**src/rtl/mux_n_scan.sv**
```systemverilog
// N-channel, W-bit registered multiplexer.
// Manual mode follows sel; scan mode steps round-robin, dwelling DWELL cycles per channel.
module mux_n_scan #(
    parameter int W     = 4,
    parameter int N     = 4,
    parameter int SEL_W = 2,
    parameter int DWELL = 4
) (
    input  logic             clk,
    input  logic             reset,
    input  logic [N*W-1:0]   d,
    input  logic [SEL_W-1:0] sel,
    input  logic             scan_en,
    input  logic             hold,
    output logic [W-1:0]     q,
    output logic [SEL_W-1:0] ch,
    output logic             step
);

    localparam int CNT_W = (DWELL > 1) ? $clog2(DWELL) : 1;
    localparam logic [SEL_W-1:0] LAST_CH  = SEL_W'(N - 1);
    localparam logic [CNT_W-1:0] LAST_CNT = CNT_W'(DWELL - 1);
    localparam logic [SEL_W:0]   N_EXT    = (SEL_W + 1)'(N);

    typedef enum logic {
        MANUAL,
        SCAN
    } state_t;

    state_t           state;
    logic [CNT_W-1:0] cnt;
    logic [CNT_W-1:0] cnt_nx;
    logic [SEL_W-1:0] ch_nx;
    logic [W-1:0]     q_nx;

    // Dropping scan_en takes priority, so a falling edge at a dwell boundary lands on sel.
    always_comb begin
        ch_nx  = ch;
        cnt_nx = cnt;
        if (!scan_en) begin
            ch_nx  = ({1'b0, sel} < N_EXT) ? sel : '0;
            cnt_nx = '0;
        end else if (state == MANUAL) begin
            cnt_nx = '0;
        end else if (!hold) begin
            if (cnt == LAST_CNT) begin
                ch_nx  = (ch == LAST_CH) ? '0 : ch + 1'b1;
                cnt_nx = '0;
            end else begin
                cnt_nx = cnt + 1'b1;
            end
        end
    end

    always_comb begin
        q_nx = '0;
        for (int i = 0; i < N; i++) begin
            if (ch_nx == SEL_W'(i)) begin
                q_nx = d[i*W +: W];
            end
        end
    end

    always_ff @(posedge clk) begin
        if (reset) begin
            state <= MANUAL;
            cnt   <= '0;
            ch    <= '0;
            q     <= '0;
            step  <= 1'b0;
        end else begin
            state <= scan_en ? SCAN : MANUAL;
            cnt   <= cnt_nx;
            ch    <= ch_nx;
            q     <= q_nx;
            step  <= (ch_nx != ch);
        end
    end

endmodule
```
**config.mk**
```make
export PLATFORM = ihp-sg13g2
export DESIGN_NAME = mux_n_scan
export DESIGN_NICKNAME = d
export VERILOG_FILES = /design/src/rtl/mux_n_scan.sv
export SDC_FILE = /design/constraint.sdc
export NUM_CORES = 1
export LEC_CHECK = 0
export BUFFER_PORTS_ARGS = -buffer_cell sg13g2_buf_1
export CAP_MARGIN = 25
export CORE_UTILIZATION = 34
export CTS_CLUSTER_DIAMETER = 50
export DETAILED_ROUTE_END_ITERATION = 6
export PLACE_DENSITY = 0.61
export SETUP_SLACK_MARGIN = 0.05
export SLEW_MARGIN = 20
export SYNTH_ARGS = -nofsm -noshare
export SYNTH_HDL_FRONTEND = slang
export SYNTH_SLANG_ARGS = --single-unit
```
**constraint.sdc**
```tcl
create_clock -name clk -period 2.35 [get_ports clk]
set_input_delay 0 -clock clk [delete_from_list [all_inputs] [get_ports clk]]
set_output_delay 0 -clock clk [all_outputs]
set_load 0.1 [all_outputs]
```
-- Word-level counts from Yosys, hierarchy flattened
Index checks and enable logic that the tools add are counted.
Widths: inputs -> output; s select.
- register bits: 10
- bits in latches: 0
- RAM bits: 0
- ROM bits: 0
- input bits: 22
- logic and storage cells: 28
- memories: 0
- add/sub/neg operators: 2
- multiply operators: 0
- divide/modulo/power cells: 0
- $lt $le $gt $ge: 0
- equal/unequal tests: 6
- shifts and indexed selects: 0
- multiplexer cells: 11
- bitwise operators: 2
- reduce and logical (&&, ||, !) cells: 2
- operators with widths (operator ; number):
    $mux 4 ; 4
    $mux 2 ; 6
    $eq 2x2->1 const B ; 4
    $add 2x1->2 const B ; 2
    $reduce_or 3->1 ; 1
    $eq 2x1->1 const B ; 1
    $logic_not 2->1 ; 1
    $ne 2x2->1 ; 1
    $not 1->1 ; 2
    $mux 1 ; 1

-- Longest topological paths before layout
Gate-level depths: netlist (run 1).
- depth in word-level cells: 11
- mapped depth: 7

-- Worst setup path after synthesis (run 1)
Ideal clock, no wire load.
- path kind: reg-to-reg
- start point: register ch[0]
- end point: register q[0]
- library setup time: 0.119 ns
- data arrival time: 1.172 ns
- path slack: 1.060 ns
- stages on the path, launching flop included: 6
- cells stage by stage: dfrbpq_1 > nand2_1 > nor4_1 > nor3_1 > a21o_1 > nand3_1
- word-level cells in the longest chain between the ends: 11
- elaborated cells between the ends (all ways): 15
- ends and longest elaborated chain (element ; line ; source):
    from (decl) ; 16 ; output logic [SEL_W-1:0] ch,
    from (signal assigned) ; 74 ; ch <= ch_nx;
    $add 2x1->2 or $eq 2x2->1 (tied branches) ; 47 ; ch_nx = (ch == LAST_CH) ? '0 : ch + 1'b1;
    $mux 2 ; 47 ;
    $mux 2 ; 46 ; if (cnt == LAST_CNT) begin
    $mux 2 ; 45 ; end else if (!hold) begin
    $mux 2 (*) ; 43 ; end else if (state == MANUAL) begin
    $mux 2 (*) ; 40 ; if (!scan_en) begin
    $logic_not 2->1 ; 58 ; if (ch_nx == SEL_W'(i)) begin
    $mux 4 (3 in a row) ; 58 ;
    $mux 4 (*) ; 58 ;
    to (signal assigned) ; 75 ; q <= q_nx;
    to (decl) ; 15 ; output logic [W-1:0] q,
Mark *: on every way between the ends. The rest lies on a longest branch, timed or not.
A chain may end at the register's enable or synchronous reset.

-- Worst setup path in the final report (run 1)
- start point: input scan_en
- end point: register q[3]
- word-level cells in the longest chain between the ends: 6
- elaborated cells between the ends (all ways): 9
- ends and longest elaborated chain (element ; line ; source):
    from (decl) ; 13 ; input logic scan_en,
    $mux 2 (*) ; 40 ;
    $logic_not 2->1 ; 58 ;
    $mux 4 (3 in a row) ; 58 ;
    $mux 4 (*) ; 58 ;
Marked as above.

==> results.md, run 1 <==
* Status: finished, final reports clean
* Global Route Metal3 Usage at 0.0695
* Post-Place Worst Slack at 1200 ps
* Clk sink count at 10
* Ant diodes at 0
* Multiplexer share of the synthesized area at 0.0599
* Nets@finish at 178
* H-tree levels at 1
* Hold crit path type: in -> reg
* Placer Congestion at 0.517
* Largest net degree at the start of global routing at 9
* Most used cell, CP: buf_1
* DRT Wirelength at 3330 µm
* Post-route ant nets at 0
* Worst-path cell chain: dlygate4sd3_1 -> buf_1 -> buf_1 -> nand2_1 -> nor4_1 -> nor3_1 -> a21o_1 -> nand3_1
* Synthesized area at 1520 µm²
* Clock Root Buffer: buf_2
* Drt drc at 0
* Seq cells post-synth at 10
* Max-slew violation count at 0
* Syn Area/Cell at 13.5 µm²
* Area occupied by multi-input gates at 945 µm²
* Num CTS Buffers at 3
* Worst-Margin Slew at 420 ps
* Max Cap Viol at 0
* Worst path depth at 8
* Crit. End Element: register
* Metal2 GRT Util at 0.128
* CP Buf/Inv Count at 3
* Largest family of logic cells by synthesized area: simple AND/OR/NAND/NOR gates
* Ratio of cells with drive above 1 in the final layout at 0.0390
* RSZ-0062 raised after global routing: false
* CTS tree: done
* Pleak at 155 nW
* R2r worst-path depth at 7
* Post-CTS Setup Inserts at 0
* Top_reg_cell synth: dfrbpq_1
* Req. time, crit path at 2390 ps
* Max-fanout violation count at 0
* Netlist cell types at 24
* Clk Latency, worst-skew pair at 160 ps
* DR iter-0 viols at 87
* CP Max Fanout at 8
* DP Cell Count at 150
* Non-Filler Instances at 154
* Final period util at 0.528
* Startpoint types: primary input
* Vias in the first global route at 943
* Xor and xnor fraction of the mapped netlist area at 0.0479
* Final setup fails at 0
* Post-layout min period at 1240 ps
* Metal2 WL at 1740 µm
* Power density cells at 220 nW/µm²
* Sequential area share after synthesis at 0.323
* DRT Pass-1 Iters at 4
* FF/Latch Area at 490 µm²
* IO Port Bufs at 28
* GRT Total Usage at 0.0476
* Die area at 10400 µm²
* Number of placement rows at 17
* Starting Density at 0.356
* Gr ovfl total at 0
* Final Hold Viols at 0
* Final worst slack at 1110 ps
* Vias per std cell at 5.65
* Initial antenna violation count at 0
* Complex-gate fraction of the synthesized area at 0.103
* Drt wl/cell at 21.6 µm
* Bufs on Longest Clock Path at 2
* Slowest cell on crit path: dlygate4sd3_1
* Routed Metal3 length at 1440 µm
* Layout fillers at 282
* Tap Cells at 0
* Area share of and/or/nand/nor cells after synthesis at 0.413
* YS warnings at 1
* I/O pins at 29
* Metal4 usage at 0.00141
* Max Freq at 805 MHz
* Setup_tns at 0 ps
* Worst Skew at 0.227 ps
* Vias post-DR at 870
* Design Power at 0.402 mW
* Max rail drop VDD at 0.000879 V
* Die H at 102 µm
* Worst-path clk slew at 60 ps
* Layout area overhead at 20.6%
* Worst hold path cell count at 3
* Relative slew slack at 0.833
* Syn Inst Count at 112
* Critical path class: in -> reg
* HPWL after DPL at 2730 µm
* Busiest layer in global routing: Metal2
* Metal4 WL post-DR at 155 µm
* First-pass GRT wire length at 5550 µm
* CP top delay family: buffers and inverters
* Die extent in x at 102 µm
* Max incr delay on CP at 350 ps
* Core area at 4260 µm²
* Worst EP arrival at 1290 ps
-- layout make-up --
type,instances,share of cell area
multi-input combinational,91,0.517
timing repair buffer,36,0.148
clock buffer,3,0.0149
tie,10,0.0397
inverter,4,0.0119
sequential,10,0.268
-- cells in the final DEF, fill, tap and decap left out, drive strengths merged --
cell type / synthesis / final
a21o: 4 / 4
a21oi: 2 / 2
a221oi: 6 / 6
and2: 1 / 1
and3: 1 / 1
buf: 6 / 38
dfrbpq: 10 / 10
dlygate4sd3: 0 / 1
inv: 4 / 4
mux2: 5 / 5
nand2: 16 / 16
nand2b: 20 / 20
nand3: 4 / 4
nor2: 3 / 3
nor2b: 3 / 3
nor3: 9 / 9
nor4: 10 / 10
or2: 2 / 2
tiehi: 1 / 10
xnor2: 3 / 3
xor2: 2 / 2
-- path summary, 6_finish.rpt --
check / slack (ps) / from / to
hold / removal: 20 / d[6] / q[2]
setup / recovery: 1110 / scan_en / q[3]
setup reg to reg: 1190 / ch[1] / q[1]
hold reg to reg: 320 / state / cnt[1]
-- stage by stage --
stage / hold WS [ps] / instance area, µm² / util
after floorplan: 52.8 / 1580 / -
after global placement: 168 / 1780 / 0.419
after detailed placement: 170 / 1780 / 0.419
after CTS: 15.1 / 1830 / 0.429
after global routing: 14.6 / 1830 / 0.429
final: 24.8 / 1830 / 0.429
-- tightest hold or removal path: cells and delay by family --
kind                   cells  cell delay, ps
and+or+nand+nor            2              90
buffers and inverters      1              50
-- registers in the layout, summed over array words and instances, names as in the netlist --
name   count
step       1
state      1
cnt        2
ch         2
q          4
-- cell usage after synthesis (2+ instances only) --
master	instances	area (µm²)
mux2_1	5	90.7
nor2_1	3	21.8
a21o_1	4	50.8
inv_1	4	21.8
xor2_1	2	29.0
nor3_1	9	81.6
or2_1	2	18.1
buf_1	5	36.3
nand3_1	4	36.3
dfrbpq_1	10	490
nand2_1	15	109
a221oi_1	6	87.1
nand2b_1	19	172
xnor2_1	3	43.5
a21oi_1	2	18.1
nor4_1	10	109
nor2b_1	2	18.1
-- logic make-up (layout without fill, tap and decap cells) --
group,after synthesis,in the layout
multiplexers,5,5
AO/OA/AOI/OAI,12,12
flip-flops,10,10
XOR/XNOR,5,5
AND/OR/NAND/NOR,69,69
buffers and inverters,10,43
other,1,10
-- routing by layer --
metal   vias up  share of wire
Metal1      476              -
Metal2      364           0.52
Metal3       30           0.43
Metal4        0          0.047
Metal5        -              0
-- what timing repair did --
| action | 4_1_cts | 5_1_grt |
|---|---|---|
| gates resized for setup | 0 | 0 |
| endpoints found under the hold margin | 1 | 0 |
| hold buffers | 1 | 0 |
-- where the power goes --
group          internal [mW]  total, mW  switching [mW]
Clock                 0.0254     0.0601          0.0346
Sequential             0.241      0.245         0.00342
Combinational         0.0319     0.0967          0.0648
Power figures use the tool's default switching activity.
==> inputs of run 2 (changes only) <==
--- a/config.mk
+++ b/config.mk
@@ -10,7 +10,7 @@
 export CORE_UTILIZATION = 34
 export CTS_CLUSTER_DIAMETER = 50
 export DETAILED_ROUTE_END_ITERATION = 6
-export PLACE_DENSITY = 0.61
+export PLACE_DENSITY = 0.63
 export SETUP_SLACK_MARGIN = 0.05
 export SLEW_MARGIN = 20
 export SYNTH_ARGS = -nofsm -noshare
==> constraint.sdc (replaced) <==
create_clock -name clk -period 1.05 [get_ports clk]
set_input_delay 0 -clock clk [delete_from_list [all_inputs] [get_ports clk]]
set_output_delay 0 -clock clk [all_outputs]
set_load 0.1 [all_outputs]
==> run 2 against run 1 <==
  * Power up 130%
  * Sequential cell count unchanged
  * Final cell count up 6.5%
  * Clock-buffer cell count up 1
  * First-iteration DRC count down 8.0%
  * Via count up 4.5%
  * Hold slack worse by 13 ps
  * Die area unchanged
  * Global-route usage down 0.16 points
  * Final area up 11%
  * Clock skew up 1.6 ps
  * Critical path type is now reg -> reg
==> results.md, run 2 (synthesized netlist as in run 1, its figures left out) <==
* Starting Density at 0.356
* Relative slew slack at 0.832
* Post-route cell area at 2030 µm²
* Ratio of cells with drive above 1 in the final layout at 0.171
* DR iter-0 viols at 80
* RR Startpoint: cnt[0]
* Max rail drop VDD at 0.00325 V
* Cts hold-fix bufs at 0
* I/O pins at 29
* Gr ovfl total at 0
* H-tree levels at 1
* GRT Total Usage at 0.0460
* Vias per std cell at 5.54
* Hold_ws at 12.3 ps
* Clk sink count at 10
* Most common cell after layout, fill and taps aside: buf_1
* Final setup fails at 0
* Req. time, crit path at 1090 ps
* Die area at 10400 µm²
* Final Hold Viols at 0
* Power density cells at 460 nW/µm²
* Layout area overhead at 34.1%
* Vias in the first global route at 901
* Vias post-DR at 909
* Most frequent cells in the layout: buf_1, nand2b_1, nand2_1, tiehi, buf_2
* Pleak at 146 nW
* Drt drc at 0
* RSZ-0062 raised after global routing: true
* Crit. End Element: register
* DRT Wirelength at 3380 µm
* Post-layout min period at 994 ps
* Bufs on Longest Clock Path at 2
* Top Registers: q x4, ch x2, cnt x2
* IO Port Bufs at 28
* Worst EP arrival at 1040 ps
* Final period util at 0.947
* Clk Latency, worst-skew pair at 160 ps
* Flop-to-flop setup slack at 60 ps
* DP Cell Count at 152
* Layout fillers at 271
* Worst-Margin Slew at 420 ps
* Max Cap Viol at 0
* Hold Crit Start: d[14]
* Die H at 102 µm
* CTS tree: done
* Worst-path cell chain: nor2b_2 -> buf_2 -> a221oi_1 -> nor3_1 -> a21o_1 -> nand3_1
* Non-Filler Instances at 164
* R2r worst-path depth at 6
* Max incr delay on CP at 210 ps
* First-pass GRT wire length at 5440 µm
* Max Freq at 1010 MHz
* Core area at 4260 µm²
* Worst Skew at 1.81 ps
* Slowest cell on crit path: dfrbpq_2
* Hold Path End: q[2]
* DRT Pass-1 Iters at 4
* Critical path class: reg -> reg
* Area occupied by multi-input gates at 1010 µm²
* Max-slew violation count at 0
* Reg2reg end: q[3]
* Hold crit path type: in -> reg
* Area post-placement at 1850 µm²
* Number of placement rows at 17
* Clock Root Buffer: buf_2
* CP Max Fanout at 4
* Ant diodes at 0
* Post-route ant nets at 0
* Nets@finish at 187
* Worst-path clk slew at 60 ps
* HPWL after DPL at 2740 µm
* Status: finished, final reports clean
* Initial antenna violation count at 0
* FF/Latch Area at 497 µm²
* Design Power at 0.935 mW
* Largest register FFs at 4
* Die extent in x at 102 µm
* Max-fanout violation count at 0
* Startpoint types: register
* Placer Congestion at 0.469
* Num CTS Buffers at 3
* Most flops, register: q
* Largest net degree at the start of global routing at 9
* Worst hold path cell count at 3
* Tap Cells at 0
* Drt wl/cell at 20.6 µm
[run 2: cell types whose count changed in the layout (fill, tap and decap cells not counted), moves of 2 or more]
cell and delta:
buf_2 +5, dfrbpq_1 -4, dfrbpq_2 +4, nor4_1 -4, nor4_2 +4, buf_8 +3, buf_1 +2, nor3_1 -2
nor3_2 +2
[run 2: layer usage]
metal	vias to the layer above	part of all wire	wire, µm	global-route usage
Metal1	494	-	-	-
Metal2	397	0.59	2000	0.127
Metal3	18	0.39	1310	0.0654
Metal4	0	0.022	73	0
Metal5	-	0	0	0
[run 2: timing repair]
action / CTS / global route
pin swaps: 2 / 8
gates cloned: 0 / 0
setup endpoints to repair: 4 / 4
gates resized for setup: 1 / 10
setup buffers: 3 / 6
[run 2: layout make-up]
type / count / share of cell area
clock buffers: 4 / 0.0170
inverters: 4 / 0.0107
multi-input cells: 91 / 0.499
repair buffers: 45 / 0.193
tie cells: 10 / 0.0357
flip-flops and latches: 10 / 0.245
[run 2: power breakdown]
group / total, mW / switching [mW] / internal, mW
Combinational: 0.237 / 0.152 / 0.0855
Clock: 0.147 / 0.0797 / 0.0675
Sequential: 0.550 / 0.00793 / 0.542
[run 2: metrics by stage]
| step | util | setup TNS, ps | setup WS, ps |
|---|---|---|---|
| after floorplan | - | 0 | 54.6 |
| after global placement | 0.434 | 0 | 17.3 |
| after detailed placement | 0.434 | -154 | -57.8 |
| after CTS | 0.453 | 0 | 50.9 |
| after global routing | 0.477 | -23.7 | -20.4 |
| final | 0.477 | 0 | 55.6 |
[run 2: worst max path at each step]
stage                     depth (start not counted)   end    from  slack (ps)
final                                             6  q[3]  cnt[0]          60
after global routing                              6  q[3]  cnt[0]         -20
after CTS                                         6  q[2]  cnt[0]          50
after detailed placement                          5  q[3]  cnt[0]         -60
after global placement                            5  q[3]  cnt[1]          20
after floorplan                                   5  q[0]   ch[1]          50
[run 2: critical path, delay by kind of cell, from the launching register on]
| family | cells | cell delay (ps) |
|---|---|---|
| simple gates | 3 | 340 |
| compound gates | 2 | 220 |
| flops | 1 | 210 |
| buf+inv | 1 | 110 |
==> inputs of run 3 (changes only) <==
--- a/config.mk
+++ b/config.mk
@@ -7,10 +7,13 @@
 export LEC_CHECK = 0
 export BUFFER_PORTS_ARGS = -buffer_cell sg13g2_buf_1
 export CAP_MARGIN = 25
+export CELL_PAD_IN_SITES_DETAIL_PLACEMENT = 0
+export CELL_PAD_IN_SITES_GLOBAL_PLACEMENT = 1
 export CORE_UTILIZATION = 34
+export CTS_BUF_LIST = sg13g2_buf_16
 export CTS_CLUSTER_DIAMETER = 50
 export DETAILED_ROUTE_END_ITERATION = 6
-export PLACE_DENSITY = 0.63
+export PLACE_DENSITY = 0.79
 export SETUP_SLACK_MARGIN = 0.05
 export SLEW_MARGIN = 20
 export SYNTH_ARGS = -nofsm -noshare
==> run 3 against run 2 <==
  * Critical path depth is the same
  * Sequential power grew 1%
  * Via count shrank 2.2%
  * Register-to-register slack is essentially flat
  * Fmax shrank 0.26%
  * Final cell count shrank 1.2%
  * Utilization grew 2.0 points
  * Largest cell class unchanged
==> results.md, run 3 (synthesized netlist as in run 1, its figures left out) <==
* Largest net degree at the start of global routing at 9
* Tap Cells at 0
* Die area at 10400 µm²
* Die extent in x at 102 µm
* Power density cells at 619 nW/µm²
* CTS tree: done
* DRT Wirelength at 3650 µm
* I/O pins at 29
* Ratio of cells with drive above 1 in the final layout at 0.173
* Area post-placement at 1840 µm²
* Most common cell after layout, fill and taps aside: buf_1
* Placer Congestion at 0.504
* Starting Density at 0.356
* Max-slew violation count at 0
* RSZ-0062 raised after global routing: true
* Final period util at 0.949
* Final Hold Viols at 0
* Post-layout min period at 997 ps
* Ant diodes at 0
* CP Max Fanout at 4
* Post-route cell area at 2120 µm²
* Worst-path clk slew at 20 ps
* Initial antenna violation count at 0
* DRT Pass-1 Iters at 4
* HPWL after DPL at 2830 µm
* H-tree levels at 1
* Vias per std cell at 5.49
* Most frequent cells in the layout: buf_1, nand2b_1, nand2_1, tiehi, nor3_1
* Top Registers: q x4, ch x2, cnt x2
* Most flops, register: q
* Relative slew slack at 0.832
* Utilization after layout at 0.498
* Max-fanout violation count at 0
* Num CTS Buffers at 3
* Status: finished, final reports clean
* Largest register FFs at 4
* Hold Crit Start: reset
* Drt drc at 0
* Worst-Margin Slew at 421 ps
* Max Cap Viol at 0
* Pleak at 143 nW
* Cts hold-fix bufs at 0
* Worst EP arrival at 990 ps
* Vias post-DR at 889
* GRT Total Usage at 0.0499
* Worst Skew at 0.313 ps
* Gr ovfl total at 0
* Startpoint types: register
* Layout area overhead at 39.9%
* Req. time, crit path at 1040 ps
* Post-route ant nets at 0
* Clock Root Buffer: buf_16
* Layout fillers at 271
* DR iter-0 viols at 67
* Crit. End Element: register
* Clk sink count at 10
* Max Freq at 1000 MHz
* RR Startpoint: cnt[0]
* Clk Latency, worst-skew pair at 120 ps
* Die H at 102 µm
* CP startpoint: cnt[0]
* Final setup fails at 0
* Vias in the first global route at 934
* IO Port Bufs at 28
* Drt wl/cell at 22.5 µm
* Hold_ws at 56.3 ps
* Bufs on Longest Clock Path at 2
* Hold crit path type: in -> reg
* Nets@finish at 186
* Max rail drop VDD at 0.00106 V
* Number of placement rows at 17
* Core area at 4260 µm²
* Critical path class: reg -> reg
* First-pass GRT wire length at 5870 µm
run 3: cell types whose count changed in the layout (fill, tap and decap cells not counted):
cell | before | now
nor3_1 | 7 | 8
nand2_1 | 14 | 13
nor3_2 | 2 | 1
buf_16 | 0 | 3
buf_4 | 1 | 3
buf_2 | 8 | 4
nand2_2 | 2 | 3
buf_1 | 37 | 35
buf_8 | 3 | 2
run 3: area by class of cell:
class | count | area, µm² | share of cell area
flip-flops and latches | 10 | 497 | 0.235
clock buffers | 3 | 136 | 0.0642
multi-input cells | 91 | 1010 | 0.477
inverters | 4 | 21.8 | 0.0103
repair buffers | 44 | 381 | 0.180
tie cells | 10 | 72.6 | 0.0342
run 3: power by group:
part	switching (mW)	total (mW)	internal, mW
Combinational	0.149	0.226	0.0764
Clock	0.114	0.529	0.415
Sequential	0.00978	0.557	0.548
run 3: what timing repair did:
item / CTS / global route
resized for setup: 3 / 12
gates cloned: 0 / 0
setup endpoints to repair: 4 / 4
pin swaps: 3 / 6
setup buffers: 5 / 1
run 3: critical path, cell delays in order (launching register included):
cell,delay [ps]
dfrbpq_2,190
nor2b_2,150
nand2_2,100
a221oi_1,150
buf_2,130
nand2b_1,70
nand3_1,80
run 3: worst paths after layout:
check | depth (start not counted) | slack (ps) | end
worst max-delay path | 6 | 50 | q[2]
worst min-delay path | 2 | 60 | step
worst max register to register | 6 | 50 | q[2]
worst min register to register | 2 | 320 | cnt[1]
run 3: layer usage:
layer / routed length, µm / GRT usage / vias up / part of all wire
Metal5: 0 / 0 / - / 0
Metal4: 31 / 0 / 0 / 0.0085
Metal3: 1370 / 0.0695 / 8 / 0.37
Metal2: 2250 / 0.140 / 389 / 0.62
Metal1: - / - / 492 / -
run 3: through the flow:
| step | power (mW) | cells | TNS (ps) | setup slack [ps] |
|---|---|---|---|---|
| 2_1_floorplan | 0.727 | 121 | 0 | 54.6 |
| 4_1_cts | 1.31 | 161 | 0 | 54.3 |
| 3_5_place_dp | 0.778 | 153 | -77.0 | -28.3 |
| 3_3_place_gp | 0.774 | 153 | 0 | 26.5 |
| 5_1_grt | 1.35 | 162 | -3.95 | -3.95 |
| 6_report | 1.31 | 162 | 0 | 53.0 |
